File: config.mk
export PLATFORM = asap7
export DESIGN_NAME = qpsk_symbol_upsampler
export DESIGN_NICKNAME = d
export VERILOG_FILES = /design/src/rtl/qpsk_symbol_upsampler.sv
export SDC_FILE = /design/constraint.sdc
export NUM_CORES = 1
export LEC_CHECK = 0
export BUFFER_PORTS_ARGS = -buffer_cell BUFx2_ASAP7_75t_R
export CAP_MARGIN = 20
export CORE_UTILIZATION = 55
export CORNER = TC
export CTS_CLUSTER_SIZE = 10
export DETAILED_ROUTE_END_ITERATION = 10
export HOLD_SLACK_MARGIN = 3.0
export PLACE_DENSITY = 0.8
export SYNTH_ARGS = -nofsm -noshare
export SYNTH_HDL_FRONTEND = slang
export SYNTH_SLANG_ARGS = --single-unit
export TNS_END_PERCENT = 20
File: constraint.sdc
# times in ps, capacitances in fF
create_clock -name i_clk -period 310 [get_ports i_clk]
set_input_delay 93 -clock i_clk [delete_from_list [all_inputs] [get_ports i_clk]]
set_output_delay 93 -clock i_clk [all_outputs]
set_load 1 [all_outputs]
File: src/rtl/qpsk_symbol_upsampler.sv
// QPSK symbol upsampler: buffers mapper symbols in a small FIFO and re-emits
// each one as SPS samples (zero-stuffed or held) on the DAC sample strobe.
module qpsk_symbol_upsampler #(
  parameter int SPS         = 4,
  parameter int FIFO_DEPTH  = 8,
  parameter int START_LEVEL = 2,
  parameter int HOLD_MODE   = 0
) (
  input  logic                          i_clk,
  input  logic                          i_reset,
  input  logic [31:0]                   i_data,
  input  logic                          i_valid,
  input  logic                          i_sample_en,
  output logic [31:0]                   o_data,
  output logic                          o_valid,
  output logic                          o_underflow,
  output logic                          o_overflow,
  output logic [$clog2(FIFO_DEPTH):0]   o_level
);

  localparam int DATA_W = 16;
  localparam int AW     = $clog2(FIFO_DEPTH);
  localparam int LW     = AW + 1;
  localparam int PW     = (SPS > 1) ? $clog2(SPS) : 1;

  localparam logic [LW-1:0] DEPTH_L     = LW'(FIFO_DEPTH);
  localparam logic [LW-1:0] START_L     = LW'(START_LEVEL);
  localparam logic [PW-1:0] LAST_PH     = PW'(SPS - 1);
  localparam logic [PW-1:0] PH_AFTER_LD = PW'((SPS > 1) ? 1 : 0);

  typedef enum logic {IDLE, RUN} state_t;

  state_t                    state;
  logic [PW-1:0]             phase;
  logic [LW-1:0]             level;
  logic [AW-1:0]             wr_ptr, rd_ptr;
  logic [31:0]               mem [FIFO_DEPTH];
  logic [31:0]               head_p0;
  logic signed [DATA_W-1:0]  hold_i_p0, hold_q_p0;
  logic [31:0]               data_p1;
  logic                      vld_p1, uf_p1, ovf;

  logic empty, full, strobe_run, pop, push;

  assign head_p0    = mem[rd_ptr];
  assign empty      = (level == '0);
  assign full       = (level == DEPTH_L);
  assign strobe_run = (state == RUN) && i_sample_en;
  assign pop        = strobe_run && (phase == '0) && !empty;
  // A pop in the same cycle frees a slot, so a write at full is still accepted.
  assign push       = i_valid && (!full || pop);

  // ---- p0: FIFO storage and symbol hold register (data path, no reset)
  always_ff @(posedge i_clk) begin
    if (push) mem[wr_ptr] <= i_data;
    if (pop) {hold_i_p0, hold_q_p0} <= head_p0;
  end

  // ---- p1: control, occupancy and registered output sample
  always_ff @(posedge i_clk) begin
    if (i_reset) begin
      state   <= IDLE;
      phase   <= '0;
      level   <= '0;
      wr_ptr  <= '0;
      rd_ptr  <= '0;
      vld_p1  <= 1'b0;
      uf_p1   <= 1'b0;
      ovf     <= 1'b0;
      data_p1 <= '0;
    end else begin
      vld_p1 <= strobe_run;
      uf_p1  <= strobe_run && (phase == '0) && empty;

      if (strobe_run) begin
        if (phase == '0) begin
          if (!empty) begin
            data_p1 <= head_p0;
            phase   <= PH_AFTER_LD;
          end else begin
            data_p1 <= '0;
            state   <= IDLE;
          end
        end else begin
          data_p1 <= (HOLD_MODE != 0) ? {hold_i_p0, hold_q_p0} : '0;
          phase   <= (phase == LAST_PH) ? '0 : phase + 1'b1;
        end
      end

      if (state == IDLE && level >= START_L) state <= RUN;

      if (push) wr_ptr <= wr_ptr + 1'b1;
      if (pop)  rd_ptr <= rd_ptr + 1'b1;
      unique case ({push, pop})
        2'b10:   level <= level + 1'b1;
        2'b01:   level <= level - 1'b1;
        default: level <= level;
      endcase

      if (i_valid && full && !pop) ovf <= 1'b1;
    end
  end

  assign o_data      = data_p1;
  assign o_valid     = vld_p1;
  assign o_underflow = uf_p1;
  assign o_overflow  = ovf;
  assign o_level     = level;

endmodule

==> run_summary.xml, run 1 <==
<?xml version="1.0" encoding="UTF-8"?>
<metrics>
  <group name="outcome">
    <metric name="run_status" unit="">finished clean</metric>
  </group>
  <group name="placed_design">
    <metric name="place_hpwl" unit="mm">2.21</metric>
    <metric name="gpl.final_weighted_congestion" unit="">0.537</metric>
    <metric name="dp_slack" unit="ps">-27.1</metric>
    <metric name="dpl.cell_count" unit="">1698</metric>
    <metric name="buffers_added_on_ports" unit="">74</metric>
  </group>
  <group name="clock_tree">
    <metric name="tritoncts.num_buffers" unit="">38</metric>
    <metric name="clk_pin_slew" unit="ps">15</metric>
    <metric name="h-tree-depth" unit="">2</metric>
    <metric name="clkLatencyLatePin" unit="ps">96</metric>
    <metric name="cts_tree" unit="">built</metric>
    <metric name="clock-sinks" unit="">307</metric>
    <metric name="clk_root_buffer_cell" unit="">BUFx4_ASAP7_75t_R</metric>
    <metric name="clk_path_buf_depth" unit="">3</metric>
  </group>
  <group name="grt">
    <metric name="grt.overflow.total" unit="">0</metric>
    <metric name="first_global_vias" unit="">12000</metric>
    <metric name="grt_start_max_net_pins" unit="">65</metric>
    <metric name="track_usage" unit="">0.0991</metric>
    <metric name="grt_pass1_wl" unit="mm">5.78</metric>
  </group>
  <group name="routing">
    <metric name="drtIter0Drc" unit="">310</metric>
    <metric name="viasPerCell" unit="">7.45</metric>
    <metric name="detail_route.wirelength" unit="mm">3.59</metric>
    <metric name="wire_per_inst" unit="um">2.04</metric>
    <metric name="remaining_drc_errors" unit="">0</metric>
    <metric name="drt_first_pass_iters" unit="">4</metric>
    <metric name="detailroute.via_count" unit="">13100</metric>
    <metric name="detail-route-antenna-nets" unit="">0</metric>
  </group>
  <group name="timing">
    <metric name="min_period_over_period" unit="">0.994</metric>
    <metric name="maxSlewHeadroom" unit="">0.575</metric>
    <metric name="post_route_skew" unit="ps">6.30</metric>
    <metric name="final_hold_violation_count" unit="">0</metric>
    <metric name="max_clock_freq" unit="GHz">3.25</metric>
    <metric name="finalWorstSetupSlack" unit="ps">1.99</metric>
    <metric name="final_max_slew_viols" unit="">0</metric>
    <metric name="finalSetupViolations" unit="">0</metric>
    <metric name="grt_setup_unrepaired" unit="">true</metric>
    <metric name="worst_pin_slew" unit="ps">136</metric>
    <metric name="final_period_minus_worst_setup_slack" unit="ps">308</metric>
  </group>
  <group name="critical_path">
    <metric name="worstPathArrival" unit="ps">395</metric>
    <metric name="worstSetupEndpointType" unit="">flop</metric>
    <metric name="critical_path_peak_fanout" unit="">4</metric>
    <metric name="critical_path.slowest_cell" unit="">DFFHQNx1_ASAP7_75t_R</metric>
    <metric name="cp.required" unit="ps">397</metric>
    <metric name="critical-path-max-stage-delay" unit="ps">56</metric>
    <metric name="crit_path_class" unit="">reg -&gt; reg</metric>
    <metric name="cp-start-kind" unit="">flop</metric>
    <metric name="r2r.worst_path.cells" unit="">9</metric>
    <metric name="critical_path.cell_chain" unit="">BUFx3, AND4x1, OR4x2, OR2x6, INVx5, FAx1, OR3x1, NOR2x1, OR5x2</metric>
  </group>
  <group name="finish">
    <metric name="final_cells" unit="">1765</metric>
    <metric name="register_area" unit="sq um">89.6</metric>
    <metric name="final_util" unit="">0.607</metric>
    <metric name="antenna_cells_inserted" unit="">0</metric>
    <metric name="fin_nets" unit="">1646</metric>
    <metric name="drive_above_1_share" unit="">0.288</metric>
    <metric name="area_growth_syn_to_layout" unit="%">8.23</metric>
    <metric name="multi_input_area" unit="sq um">90.2</metric>
    <metric name="fillerInstances" unit="">1775</metric>
  </group>
  <group name="yosys">
    <metric name="ranking_of_synthesized_cells_by_area" unit="">DFFHQNx1_ASAP7_75t_R, NAND2x1_ASAP7_75t_R, OA211x2_ASAP7_75t_R</metric>
    <metric name="mappedNetlistNets" unit="">1575</metric>
    <metric name="synth_simple_gate_area_frac" unit="">0.221</metric>
    <metric name="synth_largest_type_area_fraction" unit="">0.454</metric>
    <metric name="adder_cell_share_of_the_synthesized_area" unit="">0.00103</metric>
    <metric name="yosysSeqAreaShare" unit="">0.454</metric>
    <metric name="synth-seq-cells" unit="">307</metric>
    <metric name="synth_xor_xnor_area_share" unit="">0.00406</metric>
    <metric name="postSynthCellCount" unit="">1538</metric>
    <metric name="synth.lib_cells_used.distinct" unit="">35</metric>
    <metric name="ys_dominant_reg_cell" unit="">DFFHQNx1_ASAP7_75t_R</metric>
    <metric name="synth_comb_area_leader" unit="">compound AO/OA/AOI/OAI gates</metric>
    <metric name="yosys_warnings" unit="">1</metric>
    <metric name="synth_compound_gate_area_share" unit="">0.231</metric>
    <metric name="synthDominantAreaCellType" unit="">DFFHQNx1_ASAP7_75t_R</metric>
    <metric name="synth_area" unit="sq um">197</metric>
    <metric name="asyncSetResetFlopFracSynth" unit="">0</metric>
    <metric name="syn_avg_cell_area" unit="sq um">0.128</metric>
  </group>
  <group name="power">
    <metric name="power" unit="mW">3.58</metric>
    <metric name="total_leakage_power" unit="nW">189</metric>
    <metric name="power_density" unit="nW/um^2">16700</metric>
    <metric name="vdd.ir_drop.worst" unit="mV">5.18</metric>
  </group>
  <group name="floorplan">
    <metric name="placementRows" unit="">69</metric>
    <metric name="io_pins" unit="">75</metric>
    <metric name="die_w" unit="um">20.9</metric>
    <metric name="dieHeight" unit="um">20.9</metric>
    <metric name="initial_core_util" unit="">0.560</metric>
    <metric name="die_area" unit="sq um">439</metric>
    <metric name="core_area" unit="sq um">352</metric>
  </group>
  <group name="hold_path">
    <metric name="min_path_cells" unit="">2</metric>
    <metric name="hold_class" unit="">in -&gt; reg</metric>
  </group>
  <group name="run">
    <metric name="max_cap_viol_count" unit="">0</metric>
  </group>
</metrics>
[cells in the mapped netlist, types with 2 or more instances]
master,number
AND2x2_ASAP7_75t_R,8
AND3x1_ASAP7_75t_R,11
AND4x1_ASAP7_75t_R,4
AO211x2_ASAP7_75t_R,3
AO21x1_ASAP7_75t_R,162
AO32x1_ASAP7_75t_R,32
AOI211x1_ASAP7_75t_R,2
BUFx2_ASAP7_75t_R,67
BUFx3_ASAP7_75t_R,29
BUFx4f_ASAP7_75t_R,6
BUFx6f_ASAP7_75t_R,11
DFFHQNx1_ASAP7_75t_R,307
INVx1_ASAP7_75t_R,177
NAND2x1_ASAP7_75t_R,227
NOR2x1_ASAP7_75t_R,166
OA211x2_ASAP7_75t_R,135
OA21x2_ASAP7_75t_R,98
OR2x2_ASAP7_75t_R,2
OR3x1_ASAP7_75t_R,71
OR4x1_ASAP7_75t_R,2
XNOR2x2_ASAP7_75t_R,2
XOR2x2_ASAP7_75t_R,3
[worst paths after layout]
kind | startpoint | end | slack [ps]
worst max-delay path | o_level[3] | o_level[2] | 2
worst min-delay path | i_reset | state | 25
worst max register to register | o_level[3] | o_level[2] | 2
worst min register to register | o_data[19] | o_data[19] | 63
[kinds of logic (layout without fill, tap and decap cells)]
kind of cell,Yosys count,in the layout
AOI/OAI and AO/OA,437,437
xor gates and xnor gates,5,5
adders and majority gates,1,1
buffers and inverters,292,381
DFF,307,307
and+or+nand+nor,496,496
[layer usage]
metal	part of all wire	vias up	wire length, um	global-route usage
M1	-	5227	-	-
M2	0.39	7111	1400	0.239
M3	0.48	716	1710	0.201
M4	0.11	90	397	0.0239
M5	0.023	0	84	0.0184
M6	0	0	0	0
M7	0	-	0	0
[timing repair]
| action | CTS | global route |
|---|---|---|
| setup buffers | 2 | 8 |
| endpoints found under the setup margin | 2 | 5 |
| resized for setup | 2 | 4 |
| pin swaps | 0 | 7 |
| hold buffers | 0 | 0 |
[sequential cells by signal (all words and copies together) (netlist names), named ones only]
name,count
mem,256
o_data,32
o_level,4
rd_ptr,3
wr_ptr,3
phase,2
o_overflow,1
o_underflow,1
o_valid,1
state,1
[cells in the final DEF, fill, tap and decap left out, types with 4 or more instances in the layout]
cell type             instances
AND3x1_ASAP7_75t_R           11
INVx3_ASAP7_75t_R             5
NAND2x1_ASAP7_75t_R         227
OA211x2_ASAP7_75t_R         135
NOR2x1_ASAP7_75t_R          166
BUFx4f_ASAP7_75t_R            4
INVx1_ASAP7_75t_R           172
AND4x1_ASAP7_75t_R            4
BUFx2_ASAP7_75t_R            85
BUFx6f_ASAP7_75t_R           26
AO21x1_ASAP7_75t_R          162
BUFx8_ASAP7_75t_R            33
BUFx4_ASAP7_75t_R             5
DFFHQNx1_ASAP7_75t_R        305
AND2x2_ASAP7_75t_R            8
OR3x1_ASAP7_75t_R            71
BUFx3_ASAP7_75t_R            42
AO32x1_ASAP7_75t_R           32
OA21x2_ASAP7_75t_R           98
[report_power, final]
part	switching, mW	internal [mW]
clock	0.398	0.484
combinational	0.317	0.521
sequential	0.211	1.64
[through the flow]
step	instance area, sq um	TNS (ps)	hold slack, ps
after floorplan	197	-4.09	64.3
after CTS	213	0	21.0
final	214	0	25.1
after global placement	204	-634	63.2
after detailed placement	204	-765	63.5
after global routing	214	-7.21	21.7
[final cells by class]
class | count | area share
repair buffers | 144 | 0.0627
flip-flops and latches | 307 | 0.419
clock buffers | 55 | 0.0378
inverters | 179 | 0.0379
multi-input cells | 939 | 0.422
well taps | 138 | 0.0188
clock inverters | 3 | 0.00102
[worst max-delay path: cells and delay by family (launching register included)]
kind                     cells  cell delay [ps]
AND/OR/NAND/NOR              6              179
buffers and inverters        2               29
adder cells (fa/ha/maj)      1               36
flip-flops                   1               56
Note: power is estimated with default switching activity, not from simulation.
==> run 2, diff against run 1 <==
--- a/config.mk
+++ b/config.mk
@@ -5,7 +5,7 @@
 export SDC_FILE = /design/constraint.sdc
 export NUM_CORES = 1
 export LEC_CHECK = 0
-export BUFFER_PORTS_ARGS = -buffer_cell BUFx2_ASAP7_75t_R
+export BUFFER_PORTS_ARGS = -buffer_cell BUFx3_ASAP7_75t_R
 export CAP_MARGIN = 20
 export CORE_UTILIZATION = 55
 export CORNER = TC
@@ -13,6 +13,7 @@
 export DETAILED_ROUTE_END_ITERATION = 10
 export HOLD_SLACK_MARGIN = 3.0
 export PLACE_DENSITY = 0.8
+export SLEW_MARGIN = 40
 export SYNTH_ARGS = -nofsm -noshare
 export SYNTH_HDL_FRONTEND = slang
 export SYNTH_SLANG_ARGS = --single-unit
==> run_summary.xml, run 2 (synthesis gave the netlist of run 1 again) <==
<?xml version="1.0" encoding="UTF-8"?>
<metrics>
  <group name="finish">
    <metric name="fin_nets" unit="">1635</metric>
    <metric name="antenna_cells_inserted" unit="">0</metric>
    <metric name="register_area" unit="sq um">89.6</metric>
    <metric name="area_growth_syn_to_layout" unit="%">9.05</metric>
    <metric name="largest_register_ff_count" unit="">256</metric>
    <metric name="fillerInstances" unit="">1778</metric>
    <metric name="final_area" unit="sq um">215</metric>
    <metric name="largest_register_by_flop_count" unit="">mem</metric>
    <metric name="drive_above_1_share" unit="">0.282</metric>
    <metric name="final_common_cell" unit="">DFFHQNx1_ASAP7_75t_R</metric>
    <metric name="multi_input_area" unit="sq um">90.2</metric>
    <metric name="layout.cells.most_common_list" unit="">DFFHQNx1_ASAP7_75t_R, NAND2x1_ASAP7_75t_R, INVx1_ASAP7_75t_R, NOR2x1_ASAP7_75t_R, AO21x1_ASAP7_75t_R</metric>
  </group>
  <group name="critical_path">
    <metric name="crit_path_class" unit="">reg -&gt; reg</metric>
    <metric name="cp.required" unit="ps">397</metric>
    <metric name="cp-start-kind" unit="">flop</metric>
    <metric name="critical_path_peak_fanout" unit="">93</metric>
    <metric name="crit-reg2reg-capture" unit="">o_data[24]</metric>
    <metric name="critical_path_buf_inv_count" unit="">2</metric>
    <metric name="critical_path.slowest_cell" unit="">DFFHQNx3_ASAP7_75t_R</metric>
    <metric name="critical-path-max-stage-delay" unit="ps">76</metric>
    <metric name="critical_path.cell_chain" unit="">BUFx24, BUFx24, OA211x2, OR3x1, AO32x1</metric>
    <metric name="worstPathArrival" unit="ps">392</metric>
    <metric name="timing.reg2reg.setup_slack" unit="ps">5</metric>
    <metric name="worstSetupEndpointType" unit="">flop</metric>
    <metric name="cpMostUsedCell" unit="">BUFx24_ASAP7_75t_R</metric>
    <metric name="timing.critical_path.max_delay_family" unit="">compound AO/OA/AOI/OAI gates</metric>
    <metric name="r2r.worst_path.cells" unit="">5</metric>
  </group>
  <group name="placed_design">
    <metric name="post_dp_cell_area" unit="sq um">205</metric>
    <metric name="gpl.final_weighted_congestion" unit="">0.546</metric>
    <metric name="buffers_added_on_ports" unit="">74</metric>
    <metric name="place_hpwl" unit="mm">2.19</metric>
  </group>
  <group name="timing">
    <metric name="finalSetupViolations" unit="">0</metric>
    <metric name="final_period_minus_worst_setup_slack" unit="ps">305</metric>
    <metric name="worst_pin_slew" unit="ps">115</metric>
    <metric name="post_route_skew" unit="ps">9.07</metric>
    <metric name="final_hold_violation_count" unit="">0</metric>
    <metric name="grt_setup_unrepaired" unit="">true</metric>
    <metric name="final_max_slew_viols" unit="">0</metric>
    <metric name="maxSlewHeadroom" unit="">0.640</metric>
    <metric name="min_period_over_period" unit="">0.983</metric>
    <metric name="max_clock_freq" unit="GHz">3.28</metric>
    <metric name="holdWs" unit="ps">17.3</metric>
  </group>
  <group name="grt">
    <metric name="first_global_vias" unit="">12000</metric>
    <metric name="grt.overflow.total" unit="">0</metric>
    <metric name="grt_pass1_wl" unit="mm">5.67</metric>
    <metric name="grt_start_max_net_pins" unit="">105</metric>
    <metric name="track_usage" unit="">0.0974</metric>
  </group>
  <group name="hold_path">
    <metric name="min_path_cells" unit="">2</metric>
    <metric name="worstHoldEndpoint" unit="">state</metric>
    <metric name="hold_class" unit="">in -&gt; reg</metric>
    <metric name="worst_hold_startpoint" unit="">i_reset</metric>
  </group>
  <group name="clock_tree">
    <metric name="h-tree-depth" unit="">2</metric>
    <metric name="cts_tree" unit="">built</metric>
    <metric name="tritoncts.num_buffers" unit="">38</metric>
    <metric name="clkLatencyLatePin" unit="ps">96</metric>
    <metric name="clk_path_buf_depth" unit="">3</metric>
    <metric name="clk_pin_slew" unit="ps">15</metric>
    <metric name="post_cts_hold_buffer_count" unit="">0</metric>
    <metric name="clk_root_buffer_cell" unit="">BUFx4_ASAP7_75t_R</metric>
    <metric name="clock-sinks" unit="">307</metric>
  </group>
  <group name="routing">
    <metric name="m4_length" unit="um">350</metric>
    <metric name="drt_first_pass_iters" unit="">3</metric>
    <metric name="remaining_drc_errors" unit="">0</metric>
    <metric name="wire_per_inst" unit="um">2.02</metric>
    <metric name="detail-route-antenna-nets" unit="">0</metric>
    <metric name="route.layer.m2.wl" unit="mm">1.41</metric>
    <metric name="viasPerCell" unit="">7.43</metric>
    <metric name="drtIter0Drc" unit="">319</metric>
    <metric name="wl_m3" unit="mm">1.70</metric>
    <metric name="detailroute.via_count" unit="">13000</metric>
    <metric name="detail_route.wirelength" unit="mm">3.54</metric>
  </group>
  <group name="outcome">
    <metric name="run_status" unit="">finished clean</metric>
  </group>
  <group name="floorplan">
    <metric name="die_w" unit="um">20.9</metric>
    <metric name="die_area" unit="sq um">439</metric>
    <metric name="core_area" unit="sq um">352</metric>
    <metric name="dieHeight" unit="um">20.9</metric>
    <metric name="initial_core_util" unit="">0.560</metric>
    <metric name="io_pins" unit="">75</metric>
    <metric name="placementRows" unit="">69</metric>
  </group>
  <group name="power">
    <metric name="total_leakage_power" unit="nW">195</metric>
    <metric name="power_density" unit="nW/um^2">16900</metric>
    <metric name="vdd.ir_drop.worst" unit="mV">5.47</metric>
  </group>
  <group name="run">
    <metric name="max_cap_viol_count" unit="">0</metric>
  </group>
</metrics>
[run 2: cell count changes in the layout (fill, tap and decap cells not counted)]
cell	delta
BUFx10_ASAP7_75t_R	-2
INVx2_ASAP7_75t_R	-1
BUFx6f_ASAP7_75t_R	+6
BUFx8_ASAP7_75t_R	+1
BUFx3_ASAP7_75t_R	+56
INVx3_ASAP7_75t_R	-2
BUFx24_ASAP7_75t_R	+4
BUFx2_ASAP7_75t_R	-75
[run 2: repair_timing]
action                     CTS  global route
gates resized for setup      2             5
setup endpoints to repair    2            11
setup buffers                2             2
pin swaps                    0            11
[run 2: layout make-up]
cell class                 instances  area share
clock buffer                      56      0.0417
tap                              138      0.0187
inverter                         179      0.0377
timing repair buffer             133      0.0665
sequential                       307       0.416
multi-input combinational        939       0.419
[run 2: worst max-delay path by stage]
stage                 from         end  slack [ps]  cells after the start
6_report              flop  o_data[24]           5                      5
5_1_grt         o_level[1]  o_level[2]          -3                      9
4_1_cts         o_level[3]  o_level[3]         0.6                      3
3_5_place_dp   i_sample_en  o_level[2]         -23                      9
3_3_place_gp   i_sample_en  o_level[2]         -16                      9
2_1_floorplan  i_sample_en  o_level[2]          -4                      8
[run 2: metrics by stage]
step / TNS (ps) / cells / setup WS [ps] / total power, mW / util
finish: 0 / 1752 / 5.29 / 3.64 / 0.611
global route: -7.59 / 1752 / -3.39 / 3.75 / 0.611
CTS: 0 / 1749 / 0.572 / 3.64 / 0.609
detailed placement: -139 / 1692 / -22.6 / 2.72 / 0.583
global placement: -49.7 / 1692 / -16.3 / 2.71 / 0.583
floorplan: -4.09 / 1538 / -4.09 / 2.63 / -
[run 2: report_power, final]
part,total [mW],switching (mW),internal [mW]
clock,0.945,0.396,0.549
combinational,0.840,0.314,0.525
sequential,1.85,0.211,1.64
total,3.64,0.921,2.72
[run 2: layer usage]
layer | up-vias | share of wire | track usage
M3 | 644 | 0.48 | 0.201
M7 | - | 0 | 0
M5 | 0 | 0.023 | 0.0175
M1 | 5203 | - | -
M2 | 7089 | 0.40 | 0.230
M4 | 90 | 0.099 | 0.0253
M6 | 0 | 0 | 0
==> run 3, diff against run 2 <==
==> constraint.sdc (replaced) <==
# times in ps, capacitances in fF
create_clock -name i_clk -period 310 [get_ports i_clk]
set_input_delay 77.5 -clock i_clk [delete_from_list [all_inputs] [get_ports i_clk]]
set_output_delay 77.5 -clock i_clk [all_outputs]
set_load 1 [all_outputs]
==> run_summary.xml, run 3 (synthesis gave the netlist of run 1 again) <==
<?xml version="1.0" encoding="UTF-8"?>
<metrics>
  <group name="power">
    <metric name="total_leakage_power" unit="nW">190</metric>
    <metric name="vdd.ir_drop.worst" unit="mV">4.77</metric>
    <metric name="power_density" unit="nW/um^2">16900</metric>
    <metric name="power" unit="mW">3.61</metric>
  </group>
  <group name="grt">
    <metric name="first_global_vias" unit="">11800</metric>
    <metric name="grt.overflow.total" unit="">0</metric>
    <metric name="grt_pass1_wl" unit="mm">5.61</metric>
    <metric name="track_usage" unit="">0.0965</metric>
    <metric name="grt_start_max_net_pins" unit="">129</metric>
  </group>
  <group name="critical_path">
    <metric name="crit_path_class" unit="">reg -&gt; reg</metric>
    <metric name="worstPathArrival" unit="ps">396</metric>
    <metric name="cp.required" unit="ps">398</metric>
    <metric name="critical_path_peak_fanout" unit="">128</metric>
    <metric name="worstSetupEndpointType" unit="">flop</metric>
    <metric name="cp-start-kind" unit="">flop</metric>
  </group>
  <group name="floorplan">
    <metric name="die_w" unit="um">20.9</metric>
    <metric name="initial_core_util" unit="">0.560</metric>
    <metric name="placementRows" unit="">69</metric>
    <metric name="dieHeight" unit="um">20.9</metric>
    <metric name="io_pins" unit="">75</metric>
    <metric name="core_area" unit="sq um">352</metric>
    <metric name="die_area" unit="sq um">439</metric>
  </group>
  <group name="finish">
    <metric name="layout.cells.most_common_list" unit="">DFFHQNx1_ASAP7_75t_R, NAND2x1_ASAP7_75t_R, INVx1_ASAP7_75t_R, NOR2x1_ASAP7_75t_R, AO21x1_ASAP7_75t_R</metric>
    <metric name="largest_register_by_flop_count" unit="">mem</metric>
    <metric name="final_common_cell" unit="">DFFHQNx1_ASAP7_75t_R</metric>
    <metric name="largest_register_ff_count" unit="">256</metric>
    <metric name="antenna_cells_inserted" unit="">0</metric>
    <metric name="fin_nets" unit="">1631</metric>
    <metric name="register_area" unit="sq um">89.6</metric>
    <metric name="area_growth_syn_to_layout" unit="%">8.37</metric>
    <metric name="fillerInstances" unit="">1744</metric>
    <metric name="drive_above_1_share" unit="">0.280</metric>
    <metric name="final_cells" unit="">1753</metric>
    <metric name="multi_input_area" unit="sq um">90.2</metric>
  </group>
  <group name="timing">
    <metric name="maxSlewHeadroom" unit="">0.436</metric>
    <metric name="final_max_slew_viols" unit="">0</metric>
    <metric name="worst_pin_slew" unit="ps">180</metric>
    <metric name="grt_setup_unrepaired" unit="">true</metric>
    <metric name="post_route_skew" unit="ps">9.57</metric>
    <metric name="finalSetupViolations" unit="">0</metric>
    <metric name="final_hold_violation_count" unit="">0</metric>
    <metric name="min_period_over_period" unit="">0.995</metric>
    <metric name="final_period_minus_worst_setup_slack" unit="ps">308</metric>
    <metric name="max_clock_freq" unit="GHz">3.24</metric>
  </group>
  <group name="clock_tree">
    <metric name="clk_pin_slew" unit="ps">16</metric>
    <metric name="clk_root_buffer_cell" unit="">BUFx4_ASAP7_75t_R</metric>
    <metric name="clock-sinks" unit="">307</metric>
    <metric name="cts_tree" unit="">built</metric>
    <metric name="clk_path_buf_depth" unit="">3</metric>
    <metric name="tritoncts.num_buffers" unit="">38</metric>
    <metric name="cts_setup_buffers" unit="">0</metric>
    <metric name="h-tree-depth" unit="">2</metric>
    <metric name="clkLatencyLatePin" unit="ps">97</metric>
  </group>
  <group name="routing">
    <metric name="detail_route.wirelength" unit="mm">3.51</metric>
    <metric name="drt_first_pass_iters" unit="">4</metric>
    <metric name="detailroute.via_count" unit="">12900</metric>
    <metric name="detail-route-antenna-nets" unit="">0</metric>
    <metric name="drtIter0Drc" unit="">311</metric>
    <metric name="remaining_drc_errors" unit="">0</metric>
    <metric name="wire_per_inst" unit="um">2.00</metric>
    <metric name="viasPerCell" unit="">7.34</metric>
  </group>
  <group name="placed_design">
    <metric name="buffers_added_on_ports" unit="">74</metric>
    <metric name="place_hpwl" unit="mm">2.10</metric>
    <metric name="dpl.cell_count" unit="">1685</metric>
    <metric name="gpl.final_weighted_congestion" unit="">0.534</metric>
  </group>
  <group name="outcome">
    <metric name="run_status" unit="">finished clean</metric>
  </group>
  <group name="hold_path">
    <metric name="hold_class" unit="">in -&gt; reg</metric>
  </group>
  <group name="run">
    <metric name="max_cap_viol_count" unit="">0</metric>
  </group>
</metrics>
==> run 3: cell types whose count changed in the layout (fill, tap and decap cells not counted) <==
cell | previous run | this run
OR3x2_ASAP7_75t_R | 0 | 1
BUFx8_ASAP7_75t_R | 34 | 33
BUFx6f_ASAP7_75t_R | 32 | 24
INVx3_ASAP7_75t_R | 3 | 2
BUFx2_ASAP7_75t_R | 10 | 25
INVx8_ASAP7_75t_R | 1 | 0
BUFx24_ASAP7_75t_R | 5 | 3
INVx1_ASAP7_75t_R | 172 | 176
INVx5_ASAP7_75t_R | 1 | 0
BUFx4f_ASAP7_75t_R | 4 | 1
BUFx3_ASAP7_75t_R | 98 | 93
INVx4_ASAP7_75t_R | 0 | 1
OR3x1_ASAP7_75t_R | 71 | 70
BUFx10_ASAP7_75t_R | 1 | 4
==> run 3: area by class of cell <==
class | instances | area share
timing repair buffer | 129 | 0.0627
sequential | 307 | 0.419
clock buffer | 59 | 0.0402
multi-input combinational | 939 | 0.422
inverter | 179 | 0.0370
tap | 138 | 0.0188
clock inverter | 2 | 0.000682
==> run 3: layer usage <==
layer  GRT usage  vias up  wire length (um)
M1             -     5201                 -
M3         0.193      641              1650
M6             0        0                 0
M7             0        -                 0
M4        0.0219       94               374
M2         0.234     6935              1390
M5        0.0209        0                95
==> run 3: path summary, 6_finish.rpt <==
path / cells past startpoint / endpoint / slack, ps / startpoint
worst max-delay path: 4 / o_data[26] / 2 / flop
worst min-delay path: 2 / mem[3][10] / 8 / i_data[10]
worst max register to register: 4 / o_data[26] / 2 / flop
worst min register to register: 2 / o_data[10] / 64 / o_data[10]
==> run 3: through the flow <==
step	hold slack (ps)	setup WS, ps	TNS [ps]	utilization	cell area, sq um
4_1_cts	5.46	8.52	0	0.606	213
2_1_floorplan	64.3	0.757	0	-	197
3_3_place_gp	63.7	2.41	0	0.581	205
3_5_place_dp	64.1	-0.212	-0.212	0.581	205
5_1_grt	3.06	-1.17	-1.17	0.607	214
6_report	8.38	1.65	0	0.607	214
==> run 3: where the power goes <==
group | leakage, nW | switching, mW | internal (mW)
sequential | 69.6 | 0.210 | 1.64
clock | 11.4 | 0.401 | 0.516
combinational | 109 | 0.312 | 0.523
==> run 3: worst max-delay path, cell delays in order (launching register included) <==
cell and delay, ps:
DFFHQNx3_ASAP7_75t_R 76, BUFx24_ASAP7_75t_R 40, OA211x2_ASAP7_75t_R 68, OR3x1_ASAP7_75t_R 29
AO32x1_ASAP7_75t_R 31
==> run 3: timing repair <==
action	CTS	global route
hold buffers	1	6
resized for setup	0	2
hold endpoints to repair	1	11
endpoints found under the setup margin	0	5
